`src/rtl/calc_cmd_seq.sv`:
```
// calc_cmd_seq: buffers keypad codes in a FIFO and issues them to the calc
// core over cmd/status (present, hold, wait for ack, release, wait for ready).
// Ports: clock, reset (async, active-low); key_valid/key_code/key_ready push
// side; status (core) in, cmd out; busy, fifo_count; sticky err_timeout and
// err_calc, both cleared by err_clr.
module calc_cmd_seq #(
    parameter int DEPTH   = 8,
    parameter int HOLD    = 2,
    parameter int TIMEOUT = 64
) (
    input  logic                   clock,
    input  logic                   reset,
    input  logic                   key_valid,
    input  logic [3:0]             key_code,
    output logic                   key_ready,
    input  logic                   err_clr,
    input  logic [1:0]             status,
    output logic [3:0]             cmd,
    output logic                   busy,
    output logic [$clog2(DEPTH):0] fifo_count,
    output logic                   err_timeout,
    output logic                   err_calc
);

    localparam int AW   = $clog2(DEPTH);
    localparam int TMAX = (HOLD > TIMEOUT) ? HOLD : TIMEOUT;
    localparam int TW   = $clog2(TMAX + 1);

    localparam logic [3:0] NOP     = 4'b1111;
    localparam logic [1:0] S_READY = 2'b01;
    localparam logic [1:0] S_FAULT = 2'b11;

    typedef enum logic [2:0] {
        IDLE,
        DRIVE,
        ACK,
        RELEASE,
        ERROR
    } state_t;

    state_t        state;
    logic [3:0]    mem [DEPTH];
    logic [AW-1:0] wr_ptr;
    logic [AW-1:0] rd_ptr;
    logic [TW-1:0] timer;
    logic [TW-1:0] timer_inc;
    logic          core_err;
    logic          ready;
    logic          push;
    logic          pop;
    logic          hold_done;
    logic          wait_done;

    assign core_err = (status == S_FAULT);
    assign ready    = (status == S_READY);

    // Both are decodes of registered state only, so they move on clock edges.
    assign key_ready = (state != ERROR)
                     && (fifo_count < (AW+1)'(DEPTH));
    assign busy      = (state != IDLE) || (fifo_count != '0);

    // Reserved code is silently dropped; a core fault flushes instead.
    assign push = key_valid && key_ready
               && (key_code != NOP) && !core_err;
    assign pop  = (state == IDLE) && (fifo_count != '0) && ready;

    // Saturating so a long wait can never wrap back into range.
    assign timer_inc = (&timer) ? timer : timer + TW'(1);
    assign hold_done = (timer == TW'(HOLD - 1));
    assign wait_done = (timer == TW'(TIMEOUT - 1));

    always_ff @(posedge clock) begin
        if (push) begin
            mem[wr_ptr] <= key_code;
        end
    end

    always_ff @(posedge clock or negedge reset) begin
        if (!reset) begin
            wr_ptr     <= '0;
            rd_ptr     <= '0;
            fifo_count <= '0;
        end else if (core_err) begin
            wr_ptr     <= '0;
            rd_ptr     <= '0;
            fifo_count <= '0;
        end else begin
            if (push) begin
                wr_ptr <= wr_ptr + AW'(1);
            end
            if (pop) begin
                rd_ptr <= rd_ptr + AW'(1);
            end
            fifo_count <= fifo_count
                        + (AW+1)'(push)
                        - (AW+1)'(pop);
        end
    end

    always_ff @(posedge clock or negedge reset) begin
        if (!reset) begin
            state       <= IDLE;
            cmd         <= NOP;
            timer       <= '0;
            err_timeout <= 1'b0;
            err_calc    <= 1'b0;
        end else begin
            // Any set below is a later assignment, so it beats the clear.
            if (err_clr) begin
                err_timeout <= 1'b0;
                err_calc    <= 1'b0;
            end
            if (core_err) begin
                err_calc <= 1'b1;
                state    <= ERROR;
                cmd      <= NOP;
                timer    <= '0;
            end else begin
                unique case (state)
                    IDLE: begin
                        if (pop) begin
                            cmd   <= mem[rd_ptr];
                            state <= DRIVE;
                            timer <= '0;
                        end
                    end
                    DRIVE: begin
                        if (hold_done) begin
                            state <= ACK;
                            timer <= '0;
                        end else begin
                            timer <= timer_inc;
                        end
                    end
                    ACK: begin
                        if (!ready || wait_done) begin
                            if (ready) begin
                                err_timeout <= 1'b1;
                            end
                            state <= RELEASE;
                            cmd   <= NOP;
                            timer <= '0;
                        end else begin
                            timer <= timer_inc;
                        end
                    end
                    RELEASE: begin
                        if (ready || wait_done) begin
                            if (!ready) begin
                                err_timeout <= 1'b1;
                            end
                            state <= IDLE;
                            timer <= '0;
                        end else begin
                            timer <= timer_inc;
                        end
                    end
                    ERROR: begin
                        if (ready) begin
                            state <= IDLE;
                            timer <= '0;
                        end
                    end
                    default: begin
                        state <= IDLE;
                        cmd   <= NOP;
                        timer <= '0;
                    end
                endcase
            end
        end
    end

endmodule

```
`config.mk`:
```
export PLATFORM = ihp-sg13g2
export DESIGN_NAME = calc_cmd_seq
export DESIGN_NICKNAME = d
export VERILOG_FILES = /design/src/rtl/calc_cmd_seq.sv
export SDC_FILE = /design/constraint.sdc
export NUM_CORES = 1
export LEC_CHECK = 0
export ABC_AREA = 1
export BUFFER_PORTS_ARGS = -buffer_cell sg13g2_buf_2
export CAP_MARGIN = 40
export CORE_MARGIN = 25
export CORE_UTILIZATION = 61
export CTS_BUF_LIST = sg13g2_buf_4
export DETAILED_ROUTE_END_ITERATION = 8
export GPL_ROUTABILITY_DRIVEN = 0
export GPL_TIMING_DRIVEN = 0
export PLACE_DENSITY = 0.83
export RECOVER_POWER = 100
export SLEW_MARGIN = 30
export SYNTH_ARGS = -nofsm -noshare
export SYNTH_HDL_FRONTEND = slang
export SYNTH_SLANG_ARGS = --single-unit
```
`constraint.sdc`:
```
create_clock -name clock -period 3.9 [get_ports clock]
set_clock_uncertainty 0.1 [all_clocks]
set_input_delay 0.585 -clock clock [delete_from_list [all_inputs] [get_ports clock]]
set_output_delay 0.585 -clock clock [all_outputs]
set_load 0.03 [all_outputs]
```
`ihp-sg13g2_excerpts/config.mk`:
```
# From ihp-sg13g2/config.mk (excerpt)
# A value set with ?= is a default, which the design's own settings replace.
export DONT_USE_CELLS += \
sg13g2_lgcp_1 \
sg13g2_sighold \
sg13g2_slgcp_1 \
sg13g2_dfrbp_2
export CORE_MARGIN ?= 17.5
export PLACE_DENSITY ?= 0.65
export MIN_ROUTING_LAYER    ?= Metal2
export MAX_ROUTING_LAYER    ?= Metal5
```
`ihp-sg13g2_excerpts/tech.lef`:
```
# From ihp-sg13g2/lef/sg13g2_tech.lef (excerpt)
LAYER Metal1
  TYPE ROUTING ;
  DIRECTION HORIZONTAL ;
  PITCH 0.42 ;
  WIDTH 0.16 ;
END Metal1
LAYER Metal2
  TYPE ROUTING ;
  DIRECTION VERTICAL ;
  PITCH 0.48 ;
  WIDTH 0.20 ;
END Metal2
LAYER Metal3
  TYPE ROUTING ;
  DIRECTION HORIZONTAL ;
  PITCH 0.42 ;
  WIDTH 0.20 ;
END Metal3
LAYER Metal4
  TYPE ROUTING ;
  DIRECTION VERTICAL ;
  PITCH 0.48 ;
  WIDTH 0.20 ;
END Metal4
LAYER Metal5
  TYPE ROUTING ;
  DIRECTION HORIZONTAL ;
  PITCH 0.42 ;
  WIDTH 0.20 ;
END Metal5
# From ihp-sg13g2/lef/sg13g2_stdcell.lef (excerpt)
SITE CoreSite
  CLASS CORE ;
  SIZE 0.48 BY 3.78 ;
END CoreSite
```
`ihp-sg13g2_excerpts/setRC.tcl`:
```
# From ihp-sg13g2/setRC.tcl (excerpt)
# kohm/um and pF/um, for estimates until the routed wires are extracted.
set_layer_rc -layer Metal2 -resistance 2.53519E-03 -capacitance 1.69121E-04
set_layer_rc -layer Metal3 -resistance 1.54329E-03 -capacitance 1.82832E-04
set_layer_rc -layer Metal4 -resistance 6.31424E-04 -capacitance 1.66454E-04
set_layer_rc -layer Metal5 -resistance 6.84051E-04 -capacitance 8.57431E-05
set_wire_rc -signal -resistance 2.07259E-03 -capacitance 1.73072E-04
set_wire_rc -clock -resistance 2.48603E-03 -capacitance 1.44812E-04
```
`ihp-sg13g2_excerpts/cells.lib`:
```
/* An excerpt, not the whole library; the values are those that the flow read. Cells: for some kinds
   of gate, the type with the most total area after synthesis of the first run. Some cells of the
   worst setup path after synthesis of the first run are included. Delay tables are given for some
   arcs of that path. The other tables are samples, cut to their first index points. Other cells,
   attributes and tables are omitted. */
/* ihp-sg13g2/lib/sg13g2_stdcell_typ_1p20V_25C.lib */
library (sg13g2_stdcell_typ_1p20V_25C) {
  delay_model : table_lookup;
  capacitive_load_unit (1,pf);
  leakage_power_unit : "1pW";
  time_unit : "1ns";
  voltage_unit : "1V";
  input_threshold_pct_fall : 50;
  input_threshold_pct_rise : 50;
  nom_temperature : 25;
  nom_voltage : 1.2;
  output_threshold_pct_fall : 50;
  output_threshold_pct_rise : 50;
  slew_lower_threshold_pct_fall : 20;
  slew_lower_threshold_pct_rise : 20;
  slew_upper_threshold_pct_fall : 80;
  slew_upper_threshold_pct_rise : 80;
  operating_conditions (sg13g2_stdcell_typ_1p20V_25C) {
    process : 1;
    temperature : 25;
    voltage : 1.2;
  }
  lu_table_template (TIMING_DELAY_7x7ds1) {
    variable_1 : input_net_transition;
    variable_2 : total_output_net_capacitance;
  }
  power_lut_template (passive_POWER_7x1ds1) {
    variable_1 : input_transition_time;
  }
  cell (sg13g2_a21oi_1) {
    area : 9.072;
    cell_leakage_power : 114.477;
    pin (Y) {
      direction : "output";
      function : "!((A1*A2)+B1)";
    }
    pin (A1) {
      direction : "input";
      capacitance : 0.00301392;
    }
    pin (A2) {
      direction : "input";
      capacitance : 0.00304949;
    }
    pin (B1) {
      direction : "input";
      capacitance : 0.00287829;
    }
  }
  cell (sg13g2_dfrbpq_1) {
    area : 48.9888;
    cell_leakage_power : 510.516;
    pin (Q) {
      direction : "output";
      function : "IQ";
    }
    pin (CLK) {
      direction : "input";
      capacitance : 0.00276968;
      internal_power () {
        rise_power (passive_POWER_7x1ds1) {
          index_1 ("0.0186, 0.0966, 0.174");
          values ( \
            "0.0110468, 0.0106605, 0.0106869" \
          );
        }
      }
    }
    pin (D) {
      direction : "input";
      capacitance : 0.00141962;
    }
    pin (RESET_B) {
      direction : "input";
      capacitance : 0.00508666;
    }
    ff (IQ,IQN) {
      clear : "RESET_B'";
      clocked_on : "CLK";
      next_state : "D";
    }
  }
  cell (sg13g2_inv_1) {
    area : 5.4432;
    cell_leakage_power : 63.0032;
    pin (Y) {
      direction : "output";
      function : "!(A)";
    }
    pin (A) {
      direction : "input";
      capacitance : 0.00286745;
    }
  }
  cell (sg13g2_nand2_1) {
    area : 7.2576;
    cell_leakage_power : 81.2456;
    pin (Y) {
      direction : "output";
      function : "!(A*B)";
    }
    pin (A) {
      direction : "input";
      capacitance : 0.00288593;
    }
    pin (B) {
      direction : "input";
      capacitance : 0.00297812;
    }
  }
  cell (sg13g2_nand2_2) {
    area : 10.8864;
    pin (Y) {
      direction : "output";
      function : "!(A*B)";
      timing () {
        related_pin : "B";
        timing_sense : negative_unate;
        timing_type : combinational;
        cell_fall (TIMING_DELAY_7x7ds1) {
          index_1 ("0.0186, 0.0966, 0.174, 0.3294, 0.6408, 1.263, 2.5074");
          index_2 ("0.001, 0.0468, 0.078, 0.1296, 0.216, 0.36, 0.6");
          values ( \
            "0.0335398, 0.133185, 0.199677, 0.309473, 0.493418, 0.799786, 1.31017", \
            "0.0573555, 0.170153, 0.237361, 0.347459, 0.53152, 0.838136, 1.34871", \
            "0.0707263, 0.201703, 0.271956, 0.383336, 0.567648, 0.874229, 1.38559", \
            "0.0874377, 0.253501, 0.332187, 0.450887, 0.638709, 0.946017, 1.45676", \
            "0.109149, 0.33448, 0.431088, 0.567201, 0.771483, 1.08904, 1.60204", \
            "0.141235, 0.454795, 0.580609, 0.752435, 0.993675, 1.34648, 1.8855", \
            "0.190172, 0.620193, 0.797667, 1.02807, 1.33693, 1.76615, 2.37824" \
          );
        }
      }
    }
    pin (A) {
      direction : "input";
      capacitance : 0.00559162;
    }
    pin (B) {
      direction : "input";
      capacitance : 0.00571313;
    }
  }
  cell (sg13g2_nor2b_1) {
    area : 9.072;
    pin (Y) {
      direction : "output";
      function : "!(A+!B_N)";
      timing () {
        related_pin : "B_N";
        timing_sense : positive_unate;
        timing_type : combinational;
        cell_rise (TIMING_DELAY_7x7ds1) {
          index_1 ("0.0186, 0.0966, 0.174, 0.3294, 0.6408, 1.263, 2.5074");
          index_2 ("0.001, 0.0234, 0.039, 0.0648, 0.108, 0.18, 0.3");
          values ( \
            "0.0718906, 0.203199, 0.292994, 0.441362, 0.689935, 1.10338, 1.79305", \
            "0.105429, 0.236985, 0.327056, 0.475574, 0.724119, 1.13847, 1.82787", \
            "0.126989, 0.258726, 0.348764, 0.49739, 0.746092, 1.15988, 1.85035", \
            "0.15766, 0.290193, 0.380441, 0.529099, 0.777586, 1.19165, 1.88131", \
            "0.199678, 0.335331, 0.425212, 0.574097, 0.822785, 1.23694, 1.92687", \
            "0.257633, 0.399417, 0.489182, 0.638048, 0.887326, 1.3009, 1.99071", \
            "0.33249, 0.488753, 0.578974, 0.728364, 0.977157, 1.39116, 2.08124" \
          );
        }
      }
    }
    pin (A) {
      direction : "input";
      capacitance : 0.00292348;
    }
    pin (B_N) {
      direction : "input";
      capacitance : 0.00226593;
    }
  }
  cell (sg13g2_o21ai_1) {
    area : 9.072;
    cell_leakage_power : 126.64;
    pin (Y) {
      direction : "output";
      function : "!((A1+A2)*B1)";
    }
    pin (A1) {
      direction : "input";
      capacitance : 0.00337155;
    }
    pin (A2) {
      direction : "input";
      capacitance : 0.0033406;
    }
    pin (B1) {
      direction : "input";
      capacitance : 0.00320963;
    }
  }
  cell (sg13g2_xnor2_1) {
    area : 14.5152;
    pin (Y) {
      direction : "output";
      function : "!(A^B)";
      timing () {
        related_pin : "B";
        timing_sense : non_unate;
        timing_type : combinational;
        cell_rise (TIMING_DELAY_7x7ds1) {
          index_1 ("0.0186, 0.0966, 0.174, 0.3294, 0.6408, 1.263, 2.5074");
          index_2 ("0.001, 0.0234, 0.039, 0.0648, 0.108, 0.18, 0.3");
          values ( \
            "0.04714, 0.18021, 0.270233, 0.418857, 0.667403, 1.08137, 1.77114", \
            "0.0754391, 0.216223, 0.306536, 0.455278, 0.70431, 1.11826, 1.80917", \
            "0.0931871, 0.250497, 0.341779, 0.490536, 0.739384, 1.15429, 1.84316", \
            "0.117208, 0.310498, 0.410206, 0.56315, 0.812356, 1.22616, 1.91621", \
            "0.149833, 0.402467, 0.524303, 0.697577, 0.959387, 1.37655, 2.06584", \
            "0.191337, 0.52849, 0.685582, 0.903255, 1.20989, 1.66133, 2.36013", \
            "0.243792, 0.692733, 0.905899, 1.19166, 1.58563, 2.13011, 2.91259" \
          );
        }
      }
    }
    pin (A) {
      direction : "input";
      capacitance : 0.00562179;
    }
    pin (B) {
      direction : "input";
      capacitance : 0.00508831;
    }
  }
}
```
Use of the excerpt's cells after synthesis of the first run
{ "synth_cells_by_type": {"columns": ["cell_type", "n", "total_area_um2"], "rows": [
  ["dfrbpq_1", 58, 2841.4],
  ["o21ai_1", 54, 489.9],
  ["nand2_1", 65, 471.7],
  ["inv_1", 36, 196.0],
  ["a21oi_1", 21, 190.5],
  ["nand2_2", 5, 54.4],
  ["nor2b_1", 4, 36.3],
  ["xnor2_1", 1, 14.5],
  ["types not in the excerpt (19)", 112, 1019.4],
  ["total", 356, 5314.1]
]} }

Slew, load and delay along the worst setup path after synthesis of the first run
No wires, ideal clock.
{ "synth_path_start": {"path_type": "input -> register", "port_arrival_ns": 0.5850} }
{ "synth_path_arcs": {"columns": ["cell_type", "pins", "edges", "input_transition_ns", "load_pF", "arc_delay_ns"], "rows": [
  ["nor2b_1", "B_N -> Y", "rise -> rise", 0.0000, 0.0123, 0.1301],
  ["nand2_1", "B -> Y", "rise -> fall", 0.1185, 0.0084, 0.1000],
  ["nor2b_2", "A -> Y", "fall -> rise", 0.0691, 0.0092, 0.0701],
  ["nand2_1", "B -> Y", "rise -> fall", 0.0642, 0.0164, 0.1186],
  ["xnor2_1", "B -> Y", "fall -> rise", 0.1104, 0.0094, 0.1326],
  ["nand2_2", "B -> Y", "rise -> fall", 0.1228, 0.0108, 0.0873],
  ["nand2_1", "A -> Y", "fall -> rise", 0.0548, 0.0031, 0.0396],
  ["nand2b_1", "B -> Y", "rise -> fall", 0.0334, 0.0022, 0.0476],
  ["nor2b_1", "B_N -> Y", "fall -> fall", 0.0311, 0.0014, 0.0653]
]} }
{ "synth_path_end": {"t_arrival_ns": 1.3762, "required_time_ns": 3.6824, "setup_slack_ns": 2.3062} }

==> results of run 1 <==
worst max-delay path, cell delays in order, from the launching register on:
cell and delay [ns]:
dfrbpq_1 0.23, nand3_1 0.18, nor2_1 0.12, nand2_1 0.11, nor2_1 0.15, nand2_1 0.14, nand2b_2 0.06, inv_1 0.06
nor3_1 0.38, nand2_1 0.13, o21ai_1 0.06
state kept, by name, summed over array words and instances (netlist names):
| signal | cells |
|---|---|
| cmd | 4 |
| err_calc | 1 |
| mem | 32 |
| state | 3 |
| timer | 7 |
| fifo_count | 4 |
| wr_ptr | 3 |
| rd_ptr | 3 |
| err_timeout | 1 |
kinds of logic (layout without fill, tap and decap cells):
family          count (synthesis)  count (layout)  synth area share [%]
simple gates                  164             164                 25.78
compound gates                 85              85                 14.95
flops                          58              58                 53.47
buf+inv                        46              99                 5.121
xor+xnor                        2               2                0.5463
other cells                     1              32                0.1366
power groups by stage:
stage	clock network (mW)	registers, mW	logic (mW)
final	0.308	1.14	0.442
after global routing	0.338	1.16	0.500
after detailed placement	0	1.15	0.451
after global placement	0	1.15	0.430
after CTS	0.312	1.15	0.456
after floorplan	0	1.15	0.323
final cells by class:
type	instances	area, um^2	area share (%)
plain buffers	9	65.32	1.088
clock inverters	6	32.66	0.5441
clock buffers	17	246.8	4.111
repair buffers	30	232.2	3.869
flip-flops and latches	58	2841	47.34
tie cells	32	232.2	3.869
inverters	37	201.4	3.355
multi-input cells	251	2150	35.82
per-stage QoR:
stage / instances / hold slack, ns / worst slack [ns] / power, mW / instance area, um^2
after floorplan: 387 / 0.1657 / 2.306 / 1.468 / 5539
after global placement: 408 / 0.1750 / 2.040 / 1.577 / 5730
after detailed placement: 417 / 0.1811 / 2.003 / 1.606 / 5795
after CTS: 440 / 0.1930 / 2.247 / 1.913 / 6075
after global routing: 440 / 0.2070 / 1.699 / 1.998 / 6002
final: 440 / 0.1925 / 2.054 / 1.895 / 6002
path summary, 6_finish.rpt:
check | cells after the start | start | slack (ns) | endpoint
worst min-delay path | 2 | mem[6][0] | 0.19 | mem[6][0]
worst max-delay path | 10 | timer[0] | 2.05 | cmd[3]
min in group asynchronous | 2 | reset | 0.56 | state[0]
max in group asynchronous | 3 | reset | 2.85 | rd_ptr[0]
worst max register to register | 10 | timer[0] | 2.05 | cmd[3]
worst min register to register | 2 | mem[6][0] | 0.19 | mem[6][0]
cell usage in the layout, fill, tap and decap left out, types with 6 or more instances in the layout:
cell type / Yosys / layout
nor2b_1: 4 / 6
buf_2: 0 / 8
a21oi_1: 21 / 21
buf_4: 0 / 17
nand2b_1: 19 / 19
a22oi_1: 8 / 8
inv_1: 36 / 43
nand2_1: 65 / 70
nor3_1: 12 / 13
buf_1: 9 / 31
nor2_1: 24 / 27
nand3_1: 24 / 24
o21ai_1: 54 / 54
dfrbpq_1: 58 / 58
tiehi: 1 / 32
per-layer routing:
| metal | share of wire (%) | track usage [%] | vias up |
|---|---|---|---|
| Metal1 | - | - | 1353 |
| Metal5 | 0 | 0 | - |
| Metal3 | 44 | 10.35 | 85 |
| Metal2 | 52 | 17.42 | 1214 |
| Metal4 | 4.1 | 0 | 0 |
==> results_dict.tcl, run 1 <==
set metrics [dict create \
    run_status "finished with violations" \
    violations "fanout limit" \
    crit_type "flop to flop" \
    tightest_slew_ns 0.4681 \
    routed_via_density 6.027 \
    synthesis.area_um2 5314 \
    start_kind "flop" \
    clk_path_buf_depth 2 \
    ys_ff_latch 58 \
    syn_inst 356 \
    antenna_found_initial 0 \
    vdd_drop_max_uv 2699 \
    combPwrFrac_pct 23.3 \
    hold_class "flop to flop" \
    chipHeight_um 143.3 \
    cts_hold_buf 0 \
    fp.dieW_um 143.3 \
    p_sw_mw 0.4894 \
    start_util_pct 63.23 \
    yosysMostFrequentCell "nand2_1" \
    portBuffers 21 \
    wl_um 9422 \
    cp.required_ns 3.95 \
    drv_slew 0 \
    cts_sinks 58 \
    worstSkewPairLatency_ns 0.28 \
    arrival_ns 1.89 \
    swShare_pct 25.83 \
    taps 0 \
    first_pass_iters 4 \
    slew_headroom_pct 81.33 \
    final_hold_viol_count 0 \
    ys_top_cells_by_area "dfrbpq_1, o21ai_1, nand2_1" \
    drc 0 \
    antenna_cells 0 \
    leakage_nw 171.4 \
    path_max_fanout 8 \
    fin_tns_setup_ns 0 \
    post-cts-setup-buffers 0 \
    seqPwrFrac_pct 60.4 \
    fmaxAchievable_mhz 541.9 \
    yosysSeqAreaShare_pct 53.47 \
    nNetsFinal 446 \
    grtUsageTotal_pct 6.731 \
    drv_cap 0 \
    yosysTopAreaCell "dfrbpq_1" \
    wl_metal4_um 389 \
    ios 22 \
    setup_viol 0 \
    wirelength_metal2_um 4888 \
    clk_pin_slew_worst_paths_ns 0.04 \
    dieArea_um2 20550 \
    htreeDepth 4 \
    cts_tree "done" \
    crit_path_end_kind "flop" \
    grt_pass1_vias 2546 \
    cts-root-buf "buf_4" \
    p_per_area_nw_per_um2 315.7 \
    synth_ff_type "dfrbpq_1" \
    internal-power_mw 1.405 \
    timing.final.crit_share_pct 47.32 \
    dr_wl_metal3_um 4144 \
    avgRoutedWirePerCell_um 21.41 \
    ys_warn_count 1 \
    synth_area_per_cell_um2 14.93 \
    hpwlAfterDp_um 7136 \
    drv_fanout 1 \
    fillers 434 \
    areaGrowthSynthToFinish_pct 12.94 \
    layout_min_cycle_time_ns 1.846 \
    grt-ovfl-total 0 \
    drive_above_1_share_pct 6.136 \
    synth_top_cell_area_share_pct 53.47 \
    cts_buffers 17 \
    via_count 2652 \
    utilization_pct 71.42 \
    coreArea_um2 8404 \
    placement_rows 24 \
    grt_max_degree 17 \
    grt_setup_unrepaired "no" \
    drtAntennaViolNets 0 \
    grt_pass1_wl_um 15300 \
    drt-initial-drc-count 286 \
    cts_resized 0 \
    synthTopCellsByCount "nand2_1, dfrbpq_1, o21ai_1" \
    clock_power_share_pct 16.3 \
    synthDistinctLibCells 27 \
]
Power figures use the tool's default switching activity.
==> run 2: changes to the inputs <==
- CORE_UTILIZATION: 61 -> 55
- PLACE_DENSITY: 0.83 -> 0.79
- clock period: 3.9 -> 1.6 ns (I/O delays scaled with it)
==> results_dict.tcl, run 2 (synthesis results as in run 1) <==
set metrics [dict create \
    utilization_pct 66.01 \
    taps 0 \
    combPwrFrac_pct 24.1 \
    antenna_cells 0 \
    holdWs_ns 0.05626 \
    crit_path_end_kind "flop" \
    fin_tns_setup_ns 0 \
    final_hold_viol_count 0 \
    final_cell_mix "nand2_1, dfrbpq_1, o21ai_1, inv_1, tiehi" \
    largest_reg_flops 32 \
    nNetsFinal 448 \
    post_dp_cell_area_um2 5795 \
    seqPwrFrac_pct 59.8 \
    drv_fanout 1 \
    cts_resized 0 \
    start_util_pct 57.71 \
    fmaxAchievable_mhz 688.1 \
    avgRoutedWirePerCell_um 21.43 \
    via_count 2587 \
    grt-ovfl-total 0 \
    hpwlAfterDp_um 7124 \
    vdd_drop_max_uv 5335 \
    power_mw 4.657 \
    tightest_slew_ns 0.3422 \
    crit_type "flop to flop" \
    dpl.cell_count 417 \
    wl_um 9472 \
    areaGrowthSynthToFinish_pct 14.37 \
    clock_power_share_pct 16.1 \
    p_sw_mw 1.197 \
    swShare_pct 25.71 \
    setup_viol 0 \
    path_max_fanout 8 \
    cp.required_ns 1.65 \
    fp.dieW_um 148.3 \
    drt-initial-drc-count 185 \
    grt_setup_unrepaired "no" \
    drv_slew 0 \
    slew_headroom_pct 86.35 \
    regMostFlops "mem" \
    grtUsageTotal_pct 6.366 \
    cts-root-buf "buf_4" \
    drtAntennaViolNets 0 \
    timing.final.crit_share_pct 90.83 \
    grt_pass1_vias 2570 \
    preCtsSetupSlack_ns 0.04649 \
    dr_wl_metal3_um 3968 \
    coreArea_um2 9208 \
    cts_buffers 17 \
    chipHeight_um 148.3 \
    wl_metal4_um 276 \
    grt_max_degree 17 \
    start_kind "flop" \
    portBuffers 21 \
    clk_path_buf_depth 2 \
    first_pass_iters 4 \
    cts_tree "done" \
    layout_min_cycle_time_ns 1.453 \
    layout_commonest_cell "nand2_1" \
    setup_ws_ns 0.1467 \
    run_status "finished with violations" \
    grt_pass1_wl_um 15500 \
    arrival_ns 1.50 \
    routed_via_density 5.853 \
    placement_rows 25 \
    htreeDepth 4 \
    antenna_found_initial 0 \
    dieArea_um2 21990 \
    ios 22 \
    worstSkewPairLatency_ns 0.28 \
    internal-power_mw 3.460 \
    final_area_um2 6078 \
    drc 0 \
    hold_class "primary input to flop" \
    leakage_nw 217.3 \
    clk_pin_slew_worst_paths_ns 0.04 \
    top_regs "mem: 32 flops, timer: 7 flops" \
    drv_cap 0 \
    drive_above_1_share_pct 8.371 \
    violations "fanout limit" \
    cts_sinks 58 \
    wirelength_metal2_um 5228 \
    stdcell_count 442 \
    p_per_area_nw_per_um2 766.2 \
]
run 2: power groups by stage:
stage          clock [mW]  combinational (mW)  sequential (mW)
5_1_grt             0.823                1.27             2.83
2_1_floorplan           0               0.787             2.79
6_report            0.748                1.12             2.79
3_3_place_gp            0                1.06             2.80
3_5_place_dp            0                1.11             2.81
4_1_cts             0.757                1.12             2.79
run 2: path summary, 6_finish.rpt:
kind,end,cells past startpoint,from,slack (ns)
setup / recovery,cmd[1],11,timer[0],0.15
hold / removal,state[2],2,status[0],0.06
setup reg to reg,cmd[1],11,timer[0],0.15
hold reg to reg,mem[3][2],2,mem[3][2],0.19
max in group asynchronous,cmd[1],4,reset,0.66
min in group asynchronous,state[0],2,reset,0.19
run 2: timing repair:
item	4_1_cts	5_1_grt
setup buffers	0	1
hold buffers	1	0
endpoints found under the setup margin	0	3
endpoints found under the hold margin	2	0
run 2: final cells by class:
type / instances / area [um^2]
sequential: 58 / 2841
timing repair buffer: 32 / 274.0
inverter: 37 / 206.8
buffer: 9 / 65.32
clock inverter: 6 / 32.66
tie: 32 / 232.2
fill: 500 / 3130
multi-input combinational: 251 / 2179
clock buffer: 17 / 246.8
run 2: critical path, stage by stage (launching register included):
cell,delay (ns)
dfrbpq_1,0.22
nand3_1,0.17
nor2_1,0.14
nand2_2,0.09
nor2_2,0.11
nand2_2,0.08
nand2b_2,0.06
inv_4,0.03
nor3_2,0.11
buf_8,0.11
nand2_1,0.05
o21ai_1,0.05
run 2: metal layers:
metal   part of all wire [%]  track usage (%)
Metal5                     0                0
Metal3                    42            9.293
Metal2                    55            17.09
Metal4                   2.9                0
